==> src/rtl/div_pkg.sv <==
// Shared types and sizing helpers for the sequential restoring divider.
// Imported by the divider top so state encoding and counter sizing live in one place.
package div_pkg;

  typedef enum logic [1:0] {
    IDLE = 2'd0,
    WORK = 2'd1,
    DONE = 2'd2
  } div_state_t;

  // Iteration counter must hold LEN-1; LEN >= 2 keeps this at least one bit wide.
  function automatic int cnt_width(input int len);
    return $clog2(len);
  endfunction

endpackage

==> src/rtl/div_step.sv <==
// One restoring-division iteration: shift in the next dividend bit, trial-subtract,
// and restore when the trial goes negative.
module div_step #(
  parameter int LEN = 32
) (
  input  logic [LEN-1:0] rem,
  input  logic           quo_msb,
  input  logic [LEN-1:0] divisor,
  output logic [LEN-1:0] rem_next,
  output logic           quo_bit
);

  logic [LEN:0] shifted;
  logic [LEN:0] trial;

  assign shifted = {rem, quo_msb};
  assign trial   = shifted - {1'b0, divisor};

  // A clear sign bit means the divisor fit; otherwise keep the shifted value.
  // When restoring, shifted < divisor, so its top bit is always zero.
  assign quo_bit  = ~trial[LEN];
  assign rem_next = quo_bit ? trial[LEN-1:0] : shifted[LEN-1:0];

endmodule

==> src/rtl/seq_divider.sv <==
// Sequential restoring unsigned divider: one quotient bit per clock, LEN iterations,
// start/finish handshake shared with the shift-add multiplier.
module seq_divider
  import div_pkg::*;
#(
  parameter int LEN = 32
) (
  input  logic           clk,
  input  logic           rst_n,
  input  logic [LEN-1:0] dividend,
  input  logic [LEN-1:0] divisor,
  input  logic           start,
  output logic [LEN-1:0] quotient,
  output logic [LEN-1:0] remainder,
  output logic           finish,
  output logic           busy,
  output logic           div_by_zero
);

  localparam int CNT_W = cnt_width(LEN);

  div_state_t       state_reg;
  div_state_t       state_next;
  logic [CNT_W-1:0] counter_reg;
  logic [LEN-1:0]   divisor_reg;
  logic [LEN-1:0]   rem_reg;
  logic [LEN-1:0]   quo_reg;
  logic [LEN-1:0]   quotient_reg;
  logic [LEN-1:0]   remainder_reg;
  logic             dz_reg;

  logic [LEN-1:0]   rem_step;
  logic             quo_bit;
  logic [LEN-1:0]   quo_shift;
  logic             accept;
  logic             last_step;

  div_step #(
    .LEN (LEN)
  ) u_step (
    .rem      (rem_reg),
    .quo_msb  (quo_reg[LEN-1]),
    .divisor  (divisor_reg),
    .rem_next (rem_step),
    .quo_bit  (quo_bit)
  );

  assign quo_shift = {quo_reg[LEN-2:0], quo_bit};
  assign accept    = (state_reg == IDLE) && start;
  assign last_step = (state_reg == WORK) && (counter_reg == '0);

  always_ff @(posedge clk or negedge rst_n) begin
    if (!rst_n) begin
      state_reg <= IDLE;
    end else begin
      state_reg <= state_next;
    end
  end

  always_comb begin
    state_next = state_reg;
    case (state_reg)
      IDLE:    if (start) state_next = WORK;
      WORK:    if (counter_reg == '0) state_next = DONE;
      DONE:    state_next = IDLE;
      default: state_next = IDLE;
    endcase
  end

  // Working registers: quo_reg doubles as the dividend shift source, its MSB
  // feeding the remainder while quotient bits enter at the LSB.
  always_ff @(posedge clk or negedge rst_n) begin
    if (!rst_n) begin
      counter_reg   <= '0;
      divisor_reg   <= '0;
      rem_reg       <= '0;
      quo_reg       <= '0;
      dz_reg        <= 1'b0;
      quotient_reg  <= '0;
      remainder_reg <= '0;
    end else if (accept) begin
      counter_reg <= CNT_W'(LEN - 1);
      divisor_reg <= divisor;
      rem_reg     <= '0;
      quo_reg     <= dividend;
      dz_reg      <= (divisor == '0);
    end else if (state_reg == WORK) begin
      rem_reg     <= rem_step;
      quo_reg     <= quo_shift;
      counter_reg <= counter_reg - CNT_W'(1);
      if (last_step) begin
        quotient_reg  <= quo_shift;
        remainder_reg <= rem_step;
      end
    end
  end

  assign quotient    = quotient_reg;
  assign remainder   = remainder_reg;
  assign finish      = (state_reg == DONE);
  assign busy        = (state_reg != IDLE);
  assign div_by_zero = finish & dz_reg;

endmodule

==> config.mk <==
export PLATFORM = asap7
export DESIGN_NAME = seq_divider
export DESIGN_NICKNAME = d
export VERILOG_FILES = /design/src/rtl/div_pkg.sv /design/src/rtl/div_step.sv /design/src/rtl/seq_divider.sv
export SDC_FILE = /design/constraint.sdc
export NUM_CORES = 1
export LEC_CHECK = 0
export ABC_CLOCK_PERIOD_IN_PS = 322
export BUFFER_PORTS_ARGS = -buffer_cell BUFx2_ASAP7_75t_R
export CAP_MARGIN = 20
export CORE_MARGIN = 2.5
export CORE_UTILIZATION = 48
export CORNER = BC
export DETAILED_ROUTE_END_ITERATION = 8
export GPL_ROUTABILITY_DRIVEN = 0
export GPL_TIMING_DRIVEN = 1
export HOLD_SLACK_MARGIN = 10.0
export PLACE_DENSITY = 0.72
export SYNTH_ARGS = -nofsm -noshare
export SYNTH_HDL_FRONTEND = slang
export SYNTH_SLANG_ARGS = --single-unit
==> constraint.sdc <==
# times in ps, capacitances in fF
create_clock -name clk -period 322 [get_ports clk]
set_clock_uncertainty 15 [all_clocks]
set_input_delay 48.3 -clock clk [delete_from_list [all_inputs] [get_ports clk]]
set_output_delay 48.3 -clock clk [all_outputs]
set_load 2 [all_outputs]
==> asap7_excerpts/config.mk <==
# From asap7/config.mk (excerpt)
# The design's config.mk overrides what is set with ?=.
export DONT_USE_CELLS          = *x1p*_ASAP7* *xp*_ASAP7*
export DONT_USE_CELLS          += SDF* ICG*
export MIN_ROUTING_LAYER       ?= M2
export MIN_CLK_ROUTING_LAYER   ?= M4
export MAX_ROUTING_LAYER       ?= M7
==> asap7_excerpts/tech.lef <==
# From asap7/lef/asap7_tech_1x_201209.lef (excerpt)
LAYER M2
  TYPE ROUTING ;
  DIRECTION HORIZONTAL ;
  WIDTH 0.018 ;
  PITCH 0.045 0.036 ;
END M2
LAYER M3
  TYPE ROUTING ;
  DIRECTION VERTICAL ;
  PITCH 0.036 ;
  WIDTH 0.018 ;
END M3
LAYER M4
  TYPE ROUTING ;
  DIRECTION HORIZONTAL ;
  PITCH 0.048 ;
  WIDTH 0.024 ;
END M4
LAYER M5
  TYPE ROUTING ;
  DIRECTION VERTICAL ;
  PITCH 0.048 ;
  WIDTH 0.024 ;
END M5
LAYER M6
  TYPE ROUTING ;
  DIRECTION HORIZONTAL ;
  PITCH 0.064 ;
  WIDTH 0.032 ;
END M6
LAYER M7
  TYPE ROUTING ;
  DIRECTION VERTICAL ;
  PITCH 0.064 ;
  WIDTH 0.032 ;
  TYPE ROUTING ;
  DIRECTION VERTICAL ;
END M7
# From asap7/lef/asap7sc7p5t_28_R_1x_220121a.lef (excerpt)
SITE asap7sc7p5t
  CLASS CORE ;
  SIZE 0.054 BY 0.270 ;
END asap7sc7p5t
==> asap7_excerpts/setRC.tcl <==
# From asap7/setRC.tcl (excerpt)
# Resistance in kohm and capacitance in fF, per um of wire. Final timing uses extracted values instead.
set_layer_rc -layer M2 -resistance 4.62311E-02 -capacitance 1.84542E-01
set_layer_rc -layer M3 -resistance 3.63251E-02 -capacitance 1.53955E-01
set_layer_rc -layer M4 -resistance 2.03083E-02 -capacitance 1.89434E-01
set_layer_rc -layer M5 -resistance 1.93005E-02 -capacitance 1.71593E-01
set_layer_rc -layer M6 -resistance 1.18619E-02 -capacitance 1.76146E-01
set_layer_rc -layer M7 -resistance 1.25311E-02 -capacitance 1.47030E-01
set_wire_rc -signal -resistance 3.23151E-02 -capacitance 1.73323E-01
set_wire_rc -clock -resistance 5.13971E-02 -capacitance 1.44549E-01
==> asap7_excerpts/cells.lib <==
/* An excerpt, not the whole library; the values are those that the flow read. It holds, for a
   selection of cell families, the type with the most total area after synthesis (run 1). It also
   covers part of the worst setup path after synthesis (run 1). Some of that path's arcs have their
   delay table, with only the index points near the path's slews and loads. Where several tables fit
   an arc's edges, the slowest sets its delay; tables that set no delay on this path are left out.
   Units and nominal conditions, the same in each file, are given once. Other cells, attributes and
   tables are omitted. */
/* asap7/lib/NLDM/asap7sc7p5t_AO_RVT_FF_nldm_211120.lib.gz */
library (asap7sc7p5t_AO_RVT_FF_nldm_211120) {
  delay_model : table_lookup;
  capacitive_load_unit (1,ff);
  leakage_power_unit : "1pW";
  time_unit : "1ps";
  voltage_unit : "1V";
  nom_temperature : 0;
  nom_voltage : 0.77;
  operating_conditions (PVT_0P77V_0C) {
    process : 1;
    temperature : 0;
    voltage : 0.77;
  }
  lu_table_template (delay_template_7x7_x1) {
    variable_1 : input_net_transition;
    variable_2 : total_output_net_capacitance;
  }
  cell (AO211x2_ASAP7_75t_R) {
    area : 0.23328;
    pin (Y) {
      direction : output;
      function : "(A1 * A2) + (B) + (C)";
      timing () {
        related_pin : "A1";
        timing_sense : positive_unate;
        timing_type : combinational;
        cell_rise (delay_template_7x7_x1) {
          index_1 ("10, 20, 40");
          index_2 ("1.44, 2.88, 5.76");
          values ( \
            "21.9543, 24.679, 29.2505", \
            "24.9326, 27.627, 32.1979", \
            "30.0757, 32.8025, 37.4103" \
          );
        }
      }
    }
    pin (A1) {
      direction : input;
      capacitance : 0.99904;
    }
    pin (A2) {
      direction : input;
      capacitance : 0.946684;
    }
    pin (B) {
      direction : input;
      capacitance : 0.903784;
    }
    pin (C) {
      direction : input;
      capacitance : 0.944065;
    }
  }
  cell (AO21x1_ASAP7_75t_R) {
    area : 0.08748;
    leakage_power () {
      value : 82.0151;
    }
    pin (Y) {
      direction : output;
      function : "(A1 * A2) + (B)";
    }
    pin (A1) {
      direction : input;
      capacitance : 0.620008;
    }
    pin (A2) {
      direction : input;
      capacitance : 0.634173;
    }
    pin (B) {
      direction : input;
      capacitance : 0.634463;
    }
  }
}
/* asap7/lib/NLDM/asap7sc7p5t_SIMPLE_RVT_FF_nldm_211120.lib.gz */
library (asap7sc7p5t_SIMPLE_RVT_FF_nldm_250407) {
  lu_table_template (delay_template_7x7) {
    variable_1 : input_net_transition;
    variable_2 : total_output_net_capacitance;
  }
  cell (AND3x2_ASAP7_75t_R) {
    area : 0.10206;
    pin (Y) {
      direction : output;
      function : "(A * B * C)";
      timing () {
        related_pin : "B";
        timing_sense : positive_unate;
        timing_type : combinational;
        cell_rise (delay_template_7x7) {
          index_1 ("10, 20, 40");
          index_2 ("1.44, 2.88");
          values ( \
            "21.4611, 24.3906", \
            "23.4622, 26.3911", \
            "26.777, 29.763" \
          );
        }
      }
    }
    pin (A) {
      direction : input;
      capacitance : 0.654126;
    }
    pin (B) {
      direction : input;
      capacitance : 0.612335;
    }
    pin (C) {
      direction : input;
      capacitance : 0.645518;
    }
  }
  cell (FAx1_ASAP7_75t_R) {
    area : 0.20412;
    pin (CON) {
      direction : output;
      function : "(!A * !B) + (!A * !CI) + (!B * !CI)";
      timing () {
        related_pin : "CI";
        timing_sense : negative_unate;
        timing_type : combinational;
        when : "(!A * B)";
        cell_rise (delay_template_7x7) {
          index_1 ("5, 10");
          index_2 ("1.44, 2.88");
          values ( \
            "17.357, 24.9282", \
            "18.8075, 26.4331" \
          );
        }
      }
    }
    pin (SN) {
      direction : output;
      function : "(A * B * !CI) + (A * !B * CI) + (!A * B * CI) + (!A * !B * !CI)";
    }
    pin (A) {
      direction : input;
      capacitance : 2.04328;
    }
    pin (B) {
      direction : input;
      capacitance : 2.24198;
    }
    pin (CI) {
      direction : input;
      capacitance : 1.65129;
    }
  }
  cell (XNOR2x1_ASAP7_75t_R) {
    area : 0.17496;
    pin (Y) {
      direction : output;
      function : "(A * B) + (!A * !B)";
      timing () {
        related_pin : "B";
        timing_sense : positive_unate;
        timing_type : combinational;
        when : "A";
        cell_fall (delay_template_7x7) {
          index_1 ("5, 10, 20");
          index_2 ("0.72, 1.44, 2.88");
          values ( \
            "12.7984, 14.541, 17.7088", \
            "14.4769, 16.2106, 19.374", \
            "17.4439, 19.1772, 22.3421" \
          );
        }
      }
    }
    pin (A) {
      direction : input;
      capacitance : 1.68122;
    }
    pin (B) {
      direction : input;
      capacitance : 1.69924;
    }
  }
  cell (XNOR2x2_ASAP7_75t_R) {
    area : 0.16038;
    cell_leakage_power : 154.365;
    leakage_power () {
      value : 154.365;
    }
    pin (Y) {
      direction : output;
      function : "(A * B) + (!A * !B)";
    }
    pin (A) {
      direction : input;
      capacitance : 1.08224;
    }
    pin (B) {
      direction : input;
      capacitance : 1.01434;
    }
  }
}
/* asap7/lib/NLDM/asap7sc7p5t_SEQ_RVT_FF_nldm_220123.lib */
library (asap7sc7p5t_SEQ_RVT_FF_nldm_220123) {
  cell (DFFASRHQNx1_ASAP7_75t_R) {
    area : 0.37908;
    leakage_power () {
      value : 190.671;
    }
    pin (QN) {
      direction : output;
      function : "IQN";
    }
    pin (CLK) {
      direction : input;
      capacitance : 0.503152;
    }
    pin (D) {
      direction : input;
      capacitance : 0.623429;
    }
    pin (RESETN) {
      direction : input;
      capacitance : 0.802909;
    }
    pin (SETN) {
      direction : input;
      capacitance : 1.16446;
    }
    ff (IQN,IQNN) {
      clear : "!SETN";
      clocked_on : "CLK";
      next_state : "!D";
      preset : "!RESETN";
    }
  }
}
# ---- The excerpt's cells in the synthesized netlist (run 1)
# lib_cell count total_area_um2
set synth_cells_by_type {}
lappend synth_cells_by_type {DFFASRHQNx1 168 63.685}
lappend synth_cells_by_type {AO21x1 132 11.547}
lappend synth_cells_by_type {XNOR2x2 71 11.387}
lappend synth_cells_by_type {XNOR2x1 15 2.624}
lappend synth_cells_by_type {AO211x2 4 0.933}
lappend synth_cells_by_type {FAx1 1 0.204}
lappend synth_cells_by_type {AND3x2 1 0.102}
lappend synth_cells_by_type {{other types (40)} 701 62.811}
lappend synth_cells_by_type {total 1093 153.294}

# ---- Cell delays on the worst setup path before layout (run 1)
# Ideal clock, no wire load.
dict set report synth_path_start {
  kind {register -> register}
  launch_clock_arrival_ps 0.0
}
# lib_cell pins edge_in_out input_transition_ps fanout load_cap_fF arc_delay_ps
set synth_arcs {}
lappend synth_arcs {DFFASRHQNx1 CLK->QN rise->rise 0.0 3 1.96 41.1}
lappend synth_arcs {INVx1 A->Y rise->fall 21.7 2 1.17 9.3}
lappend synth_arcs {AND2x2 A->Y fall->fall 11.1 1 1.65 17.2}
lappend synth_arcs {FAx1 CI->CON fall->rise 8.1 2 1.64 19.3}
lappend synth_arcs {AO21x1 B->Y rise->rise 37.2 2 1.42 18.5}
lappend synth_arcs {AO211x2 A1->Y rise->rise 12.3 4 2.77 25.1}
lappend synth_arcs {AND3x2 B->Y rise->rise 13.5 3 2.26 23.8}
lappend synth_arcs {OR2x6 A->Y rise->rise 12.8 4 2.82 17.1}
lappend synth_arcs {AND4x2 C->Y rise->rise 7.6 4 3.66 31.1}
lappend synth_arcs {OAI21x1 A2->Y rise->fall 18.9 2 2.02 11.3}
lappend synth_arcs {BUFx6f A->Y fall->fall 20.7 10 8.88 19.7}
lappend synth_arcs {BUFx12f A->Y fall->fall 11.3 10 6.13 14.4}
lappend synth_arcs {AO21x2 A1->Y fall->fall 6.7 1 1.70 18.4}
lappend synth_arcs {XNOR2x1 B->Y fall->fall 8.8 2 2.32 17.7}
lappend synth_arcs {OAI21x1 A2->Y fall->rise 18.6 1 0.62 10.1}
dict set report synth_capture {
  t_arrival_ps 294.1
  t_required_ps 291.6
  setup_slack_ps -2.6
}

==> qor.txt, run 1 <==
outcome: finished, violations left
failing checks: negative setup slack
part of the power in the clock network: 0.115
Remaining Overflow, GRT: 0
Mean Syn Cell Area: 0.140 µm²
Synth area leaders: DFFASRHQNx1, AO21x1, XNOR2x2
ant diodes: 0
pin count of the biggest net entering global routing: 56
clk sink count: 168
ys async rst share: 1.00
Post-Syn Instances: 1093
PD cells: 31500 nW/µm²
Yosys warning count: 1
Syn Std Cell Area: 153 µm²
post-synthesis simple-gate area fraction: 0.167
max-cap violations: 0
Startpoint Class: register
adder and majority cell fraction of the synthesized area: 0.00904
ys flop type: DFFASRHQNx1
Die Area: 523 µm²
total negative slack: -165 ps
Netlist cell types: 47
Worst setup startpoint: divisor_reg[0]$_DFFE_PN0P_
Hold Path Class: input port to asynchronous set/reset pin
IO buf count: 133
post-place instance area: 176 µm²
Net Sw Power: 2430 µW
fin crit period: 330 ps
DRT iter0 DRCs: 232
# H-tree levels: 4
share of layout cells above drive strength 1: 0.404
Period Utilization, post-route: 1.02
first-pass GRT wire length: 5.78 mm
Worst Tran Pin Value: 163 ps
Seq cells post-synth: 168
most common cell after layout, fill and taps aside: BUFx2
Area Growth Syn to Fin: 27.3%
Die X: 22.9 µm
largest family of logic cells by synthesized area: compound AO/OA/AOI/OAI gates
Synth top area share: 0.415
Max Fclk: 3.03 GHz
final hold viol count: 0
kind of critical path: register to register
Clk pin slew, worst setup/hold paths: 19 ps
LEAKAGE: 0.108 µW
required time worst endpoint: 355 ps
PnR worst setup slack: -7.59 ps
crit-path max FO: 5
Compound-Gate Fraction of Synth Area: 0.239
switching share of power: 0.395
DP Wirelength: 2.71 mm
Vias/cell: 6.94
Die H: 22.9 µm
vias in the first global route: 10900
Final setup viols: 57
Internal Pwr Total: 3720 µW
R2R Path End: rem_reg[31]$_DFFE_PN0P_
residual DRC count: 0
CTS Buf Count: 17
RSZ-0062 raised after global routing: true
CP arrival: 363 ps
total number of vias: 12000
Worst Reg-to-Reg Cells: 13
Synth area leader: DFFASRHQNx1
logic gate share of total power: 0.671
most frequent cells in the layout: BUFx2, DFFASRHQNx1, TIEHIx1
Worst setup EP type: register
nets@finish: 1657
Seq/Total Area, Yosys: 0.415
Wirelength per Cell: 2.15 µm
Routed WL: 3.72 mm
Worst VDD drop: 0.0101 V
CTS root buf: BUFx4
row cnt: 65
antenna viol nets, final: 0
GRT Total Usage: 0.0842
Clock Latency Late Sink: 67 ps
CTS tree: done
FF-to-FF Start: divisor_reg[0]$_DFFE_PN0P_
DRT Pass-1 Iters: 4
Fin Hold WS: 10.5 ps
Final Cell Area: 195 µm²
total power: 6150 µW
worst rel slew slack: 0.491
initial core utilization: 0.490
post-synthesis xor/xnor area fraction: 0.0945
register share of total power: 0.214
core box area: 313 µm²
Clock Path Buffers: 2
Max Slew Vio Count: 0
Ports: 134
R2R Setup Slk: -8 ps
-- cells by family (layout without fill, tap and decap cells) --
logic type,after synthesis,after routing
flip-flops,168,168
AO/OA/AOI/OAI,335,335
XOR/XNOR,89,89
adder cells (fa/ha/maj),10,10
AND/OR/NAND/NOR,284,284
buffers and inverters,206,548
other,1,168
-- what timing repair did --
| action | in CTS | in global routing |
|---|---|---|
| endpoints found under the hold margin | 109 | 0 |
| hold buffers | 146 | 0 |
| setup endpoints to repair | 51 | 63 |
| pin swaps | 5 | 3 |
| resized for setup | 1 | 3 |
| setup buffers | 6 | 7 |
| cloned | 1 | 1 |
-- through the flow --
stage	utilization	setup WS, ps	cells
3_3_place_gp	0.564	-4.52	1539
5_1_grt	0.624	-15.1	1732
4_1_cts	0.621	-7.89	1724
2_1_floorplan	-	0.605	1260
3_5_place_dp	0.564	-8.67	1539
6_report	0.624	-7.59	1732
-- layout make-up --
cell class / count / area [µm²]
clock buffers: 19 / 3.62
flip-flops and latches: 168 / 63.7
tie cells: 168 / 7.35
fillers: 1635 / 118
well taps: 130 / 3.79
multi-input cells: 718 / 78.4
repair buffers: 368 / 28.9
inverters: 148 / 6.52
clock inverters: 13 / 2.95
-- layer usage --
layer | vias to the layer above | GRT usage | routed length [µm] | part of all wire
M1 | 4499 | - | - | -
M2 | 6626 | 0.195 | 1380 | 0.37
M3 | 798 | 0.167 | 1780 | 0.48
M4 | 103 | 0.0265 | 435 | 0.12
M5 | 0 | 0.0206 | 122 | 0.033
M6 | 0 | 0 | 0 | 0
M7 | - | 0 | 0 | 0
-- synth_stat cells, drive strengths merged, types with 9 or more instances --
master / count
OR3: 41
AO22: 12
AND3: 26
XNOR2: 86
AOI21: 32
OR2: 15
OAI21: 36
BUF: 58
AND2: 72
AO32: 39
OA21: 24
NOR2: 80
AO21: 142
DFFASRHQN: 168
NAND2: 27
OA211: 19
INV: 148
AO221: 15
MAJ: 9
-- worst max path at each step --
stage | to | slack (ps) | depth (start not counted)
CTS | rem_reg[25]$_DFFE_PN0P_ | -8 | 13
global route | rem_reg[25]$_DFFE_PN0P_ | -15 | 13
global placement | rem_reg[7]$_DFFE_PN0P_ | -5 | 13
finish | rem_reg[31]$_DFFE_PN0P_ | -8 | 13
floorplan | rem_reg[17]$_DFFE_PN0P_ | 0.6 | 14
detailed placement | rem_reg[19]$_DFFE_PN0P_ | -9 | 13
-- power groups by stage --
| stage | Combinational [µW] | Clock (µW) | Sequential (µW) |
|---|---|---|---|
| global placement | 3920 | 0 | 1330 |
| CTS | 4070 | 715 | 1320 |
| global route | 4280 | 737 | 1330 |
| detailed placement | 3960 | 0 | 1330 |
| floorplan | 3390 | 0 | 1350 |
| finish | 4120 | 707 | 1310 |
-- critical path: stages, from the launching register on --
cell and delay (ps):
DFFASRHQNx1 44, INVx1 10, AND2x2 18, FAx1 18, AO21x1 19, AO211x2 24, AND3x4 21, OR2x6 15
AND4x2 27, BUFx3 17, OA21x2 21, OA211x2 23, XNOR2x1 17, AO32x2 22
Power figures use the tool's default switching activity.
==> inputs of run 2 (changes only) <==
--- a/config.mk
+++ b/config.mk
@@ -9,13 +9,12 @@
 export BUFFER_PORTS_ARGS = -buffer_cell BUFx2_ASAP7_75t_R
 export CAP_MARGIN = 20
 export CORE_MARGIN = 2.5
-export CORE_UTILIZATION = 48
+export CORE_UTILIZATION = 31
 export CORNER = BC
 export DETAILED_ROUTE_END_ITERATION = 8
 export GPL_ROUTABILITY_DRIVEN = 0
 export GPL_TIMING_DRIVEN = 1
 export HOLD_SLACK_MARGIN = 10.0
-export PLACE_DENSITY = 0.72
 export SYNTH_ARGS = -nofsm -noshare
 export SYNTH_HDL_FRONTEND = slang
 export SYNTH_SLANG_ARGS = --single-unit
==> qor.txt, run 2 (synthesis gave the netlist of run 1 again) <==
outcome: finished, violations left
failing checks: negative setup slack
DRT Pass-1 Iters: 4 (unchanged)
most frequent cells in the layout: BUFx2, DFFASRHQNx1, TIEHIx1
Final Cell Area: 196 µm² (+0.67%)
Period Utilization, post-route: 1.03 (+0.00491)
Worst VDD drop: 0.00926 V (-8.8%)
GRT Total Usage: 0.0643 (-0.0198)
PD cells: 32200 nW/µm² (+2.2%)
total negative slack: -171 ps (-6.12 ps)
most common cell after layout, fill and taps aside: BUFx2
Net Sw Power: 2430 µW (+0.15%)
LEAKAGE: 0.110 µW (+1.8%)
Worst setup EP type: register
Remaining Overflow, GRT: 0 (unchanged)
logic gate share of total power: 0.649 (-0.022)
Cell Count, Final, Fillers Out: 1762 (+1.7%)
DRT M2 WL: 1.52 mm (+10%)
share of layout cells above drive strength 1: 0.403 (-0.000745)
Hold Path Class: input port to register
Worst Tran Pin Value: 105 ps (-58.3 ps)
WL M4: 303 µm (-30%)
vias in the first global route: 11100 (+1.8%)
required time worst endpoint: 349 ps (-7 ps)
DRT iter0 DRCs: 307 (+32%)
Ports: 134 (unchanged)
post-place instance area: 178 µm² (+0.97%)
WL M3: 1.97 mm (+10%)
CP arrival: 358 ps (-5 ps)
DP Wirelength: 2.96 mm (+9.3%)
Routed WL: 3.97 mm (+6.9%)
Die X: 27.2 µm (+19%)
core box area: 485 µm² (+55%)
part of the power in the clock network: 0.143 (+0.028)
Final Util: 0.405 (-0.219)
# H-tree levels: 4 (unchanged)
CTS Buf Count: 17 (unchanged)
Internal Pwr Total: 3900 µW (+4.7%)
dpl ws: -10.5 ps (-1.82 ps)
first-pass GRT wire length: 6.04 mm (+4.5%)
initial core utilization: 0.316 (-0.174)
Clock Latency Late Sink: 71 ps (+5 ps)
Area Growth Syn to Fin: 28.2%
Startpoint Class: register
Max Slew Vio Count: 0 (unchanged)
Final setup viols: 35 (-39%)
nets@finish: 1656 (-0.060%)
antenna viol nets, final: 0 (unchanged)
CTS tree: done
Max Fclk: 3.02 GHz (-0.48%)
Vias/cell: 6.80 (-2.1%)
final hold viol count: 0 (unchanged)
Wirelength per Cell: 2.26 µm (+5.1%)
Placed Cells incl. Taps: 1580 (+2.7%)
ant diodes: 0 (unchanged)
IO buf count: 133 (unchanged)
Clk pin slew, worst setup/hold paths: 12 ps (-7 ps)
register share of total power: 0.209 (-0.005)
Die H: 27.2 µm (+19%)
fin crit period: 331 ps (+1.58 ps)
crit-path max FO: 5 (unchanged)
pin count of the biggest net entering global routing: 36 (-36%)
kind of critical path: register to register
RSZ-0062 raised after global routing: true
PnR worst setup slack: -9.17 ps (-1.58 ps)
Clock Path Buffers: 2 (unchanged)
clk sink count: 168 (unchanged)
Die Area: 742 µm² (+42%)
row cnt: 81 (+25%)
CTS root buf: BUFx8
worst rel slew slack: 0.673 (+0.182)
max-cap violations: 0 (unchanged)
residual DRC count: 0 (unchanged)
total number of vias: 12000 (-0.42%)
switching share of power: 0.384 (-0.0107)
run 2: power by group through the flow:
stage                     clock (µW)  sequential [µW]  combinational, µW
after global routing             942             1340               4270
after global placement             0             1330               3960
final                            903             1320               4100
after floorplan                    0             1350               3390
after detailed placement           0             1330               3980
after CTS                        912             1320               4090
run 2: routing by layer:
metal	vias up	GRT usage	share of wire
M7	-	0	0
M6	0	0	0
M5	0	0.0208	0.046
M4	126	0.0205	0.076
M3	610	0.132	0.50
M2	6741	0.140	0.38
M1	4498	-	-
run 2: worst max-delay path, cell delays in order (launching register included):
cell and delay [ps]:
DFFASRHQNx1 49, INVx1 13, OA211x2 29, OA21x2 19, OR2x2 18, AO221x1 22
AO221x2 30, OAI21x1 22, BUFx3 23, AO211x2 23, XNOR2x2 27, AOI21x1 8
run 2: repair_timing:
item	4_1_cts	5_1_grt
endpoints found under the setup margin	63	62
cloned	2	0
hold buffers	136	5
gates resized for setup	4	0
setup buffers	5	3
pin swaps	21	5
hold endpoints to repair	106	20
run 2: final cells by class:
cell class	instances	area (µm²)
multi-input combinational	718	78.4
clock buffer	20	5.73
sequential	168	63.7
tap	162	4.72
clock inverter	11	1.27
timing repair buffer	367	28.8
fill	2427	289
inverter	148	6.52
tie	168	7.35
run 2: worst paths after layout:
check | from | to | cells past startpoint | slack (ps)
max | rem_reg[23]$_DFFE_PN0P_ | remainder[30]$_DFFE_PN0P_ | 11 | -9
min | divisor[19] | divisor_reg[19]$_DFFE_PN0P_ | 5 | 13
max reg2reg | rem_reg[23]$_DFFE_PN0P_ | remainder[30]$_DFFE_PN0P_ | 11 | -9
min reg2reg | dz_reg$_DFFE_PN0P_ | dz_reg$_DFFE_PN0P_ | 1 | 25
max in group asynchronous | rst_n | quo_reg[31]$_DFFE_PN0P_ | 6 | 193
min in group asynchronous | rst_n | divisor_reg[20]$_DFFE_PN0P_ | 5 | 18
run 2: metrics by stage:
| step | total power (µW) | hold WS, ps |
|---|---|---|
| 3_3_place_gp | 5290 | 24.0 |
| 3_5_place_dp | 5310 | 24.5 |
| 6_report | 6330 | 12.8 |
| 2_1_floorplan | 4740 | 16.4 |
| 5_1_grt | 6550 | 11.0 |
| 4_1_cts | 6320 | 10.1 |
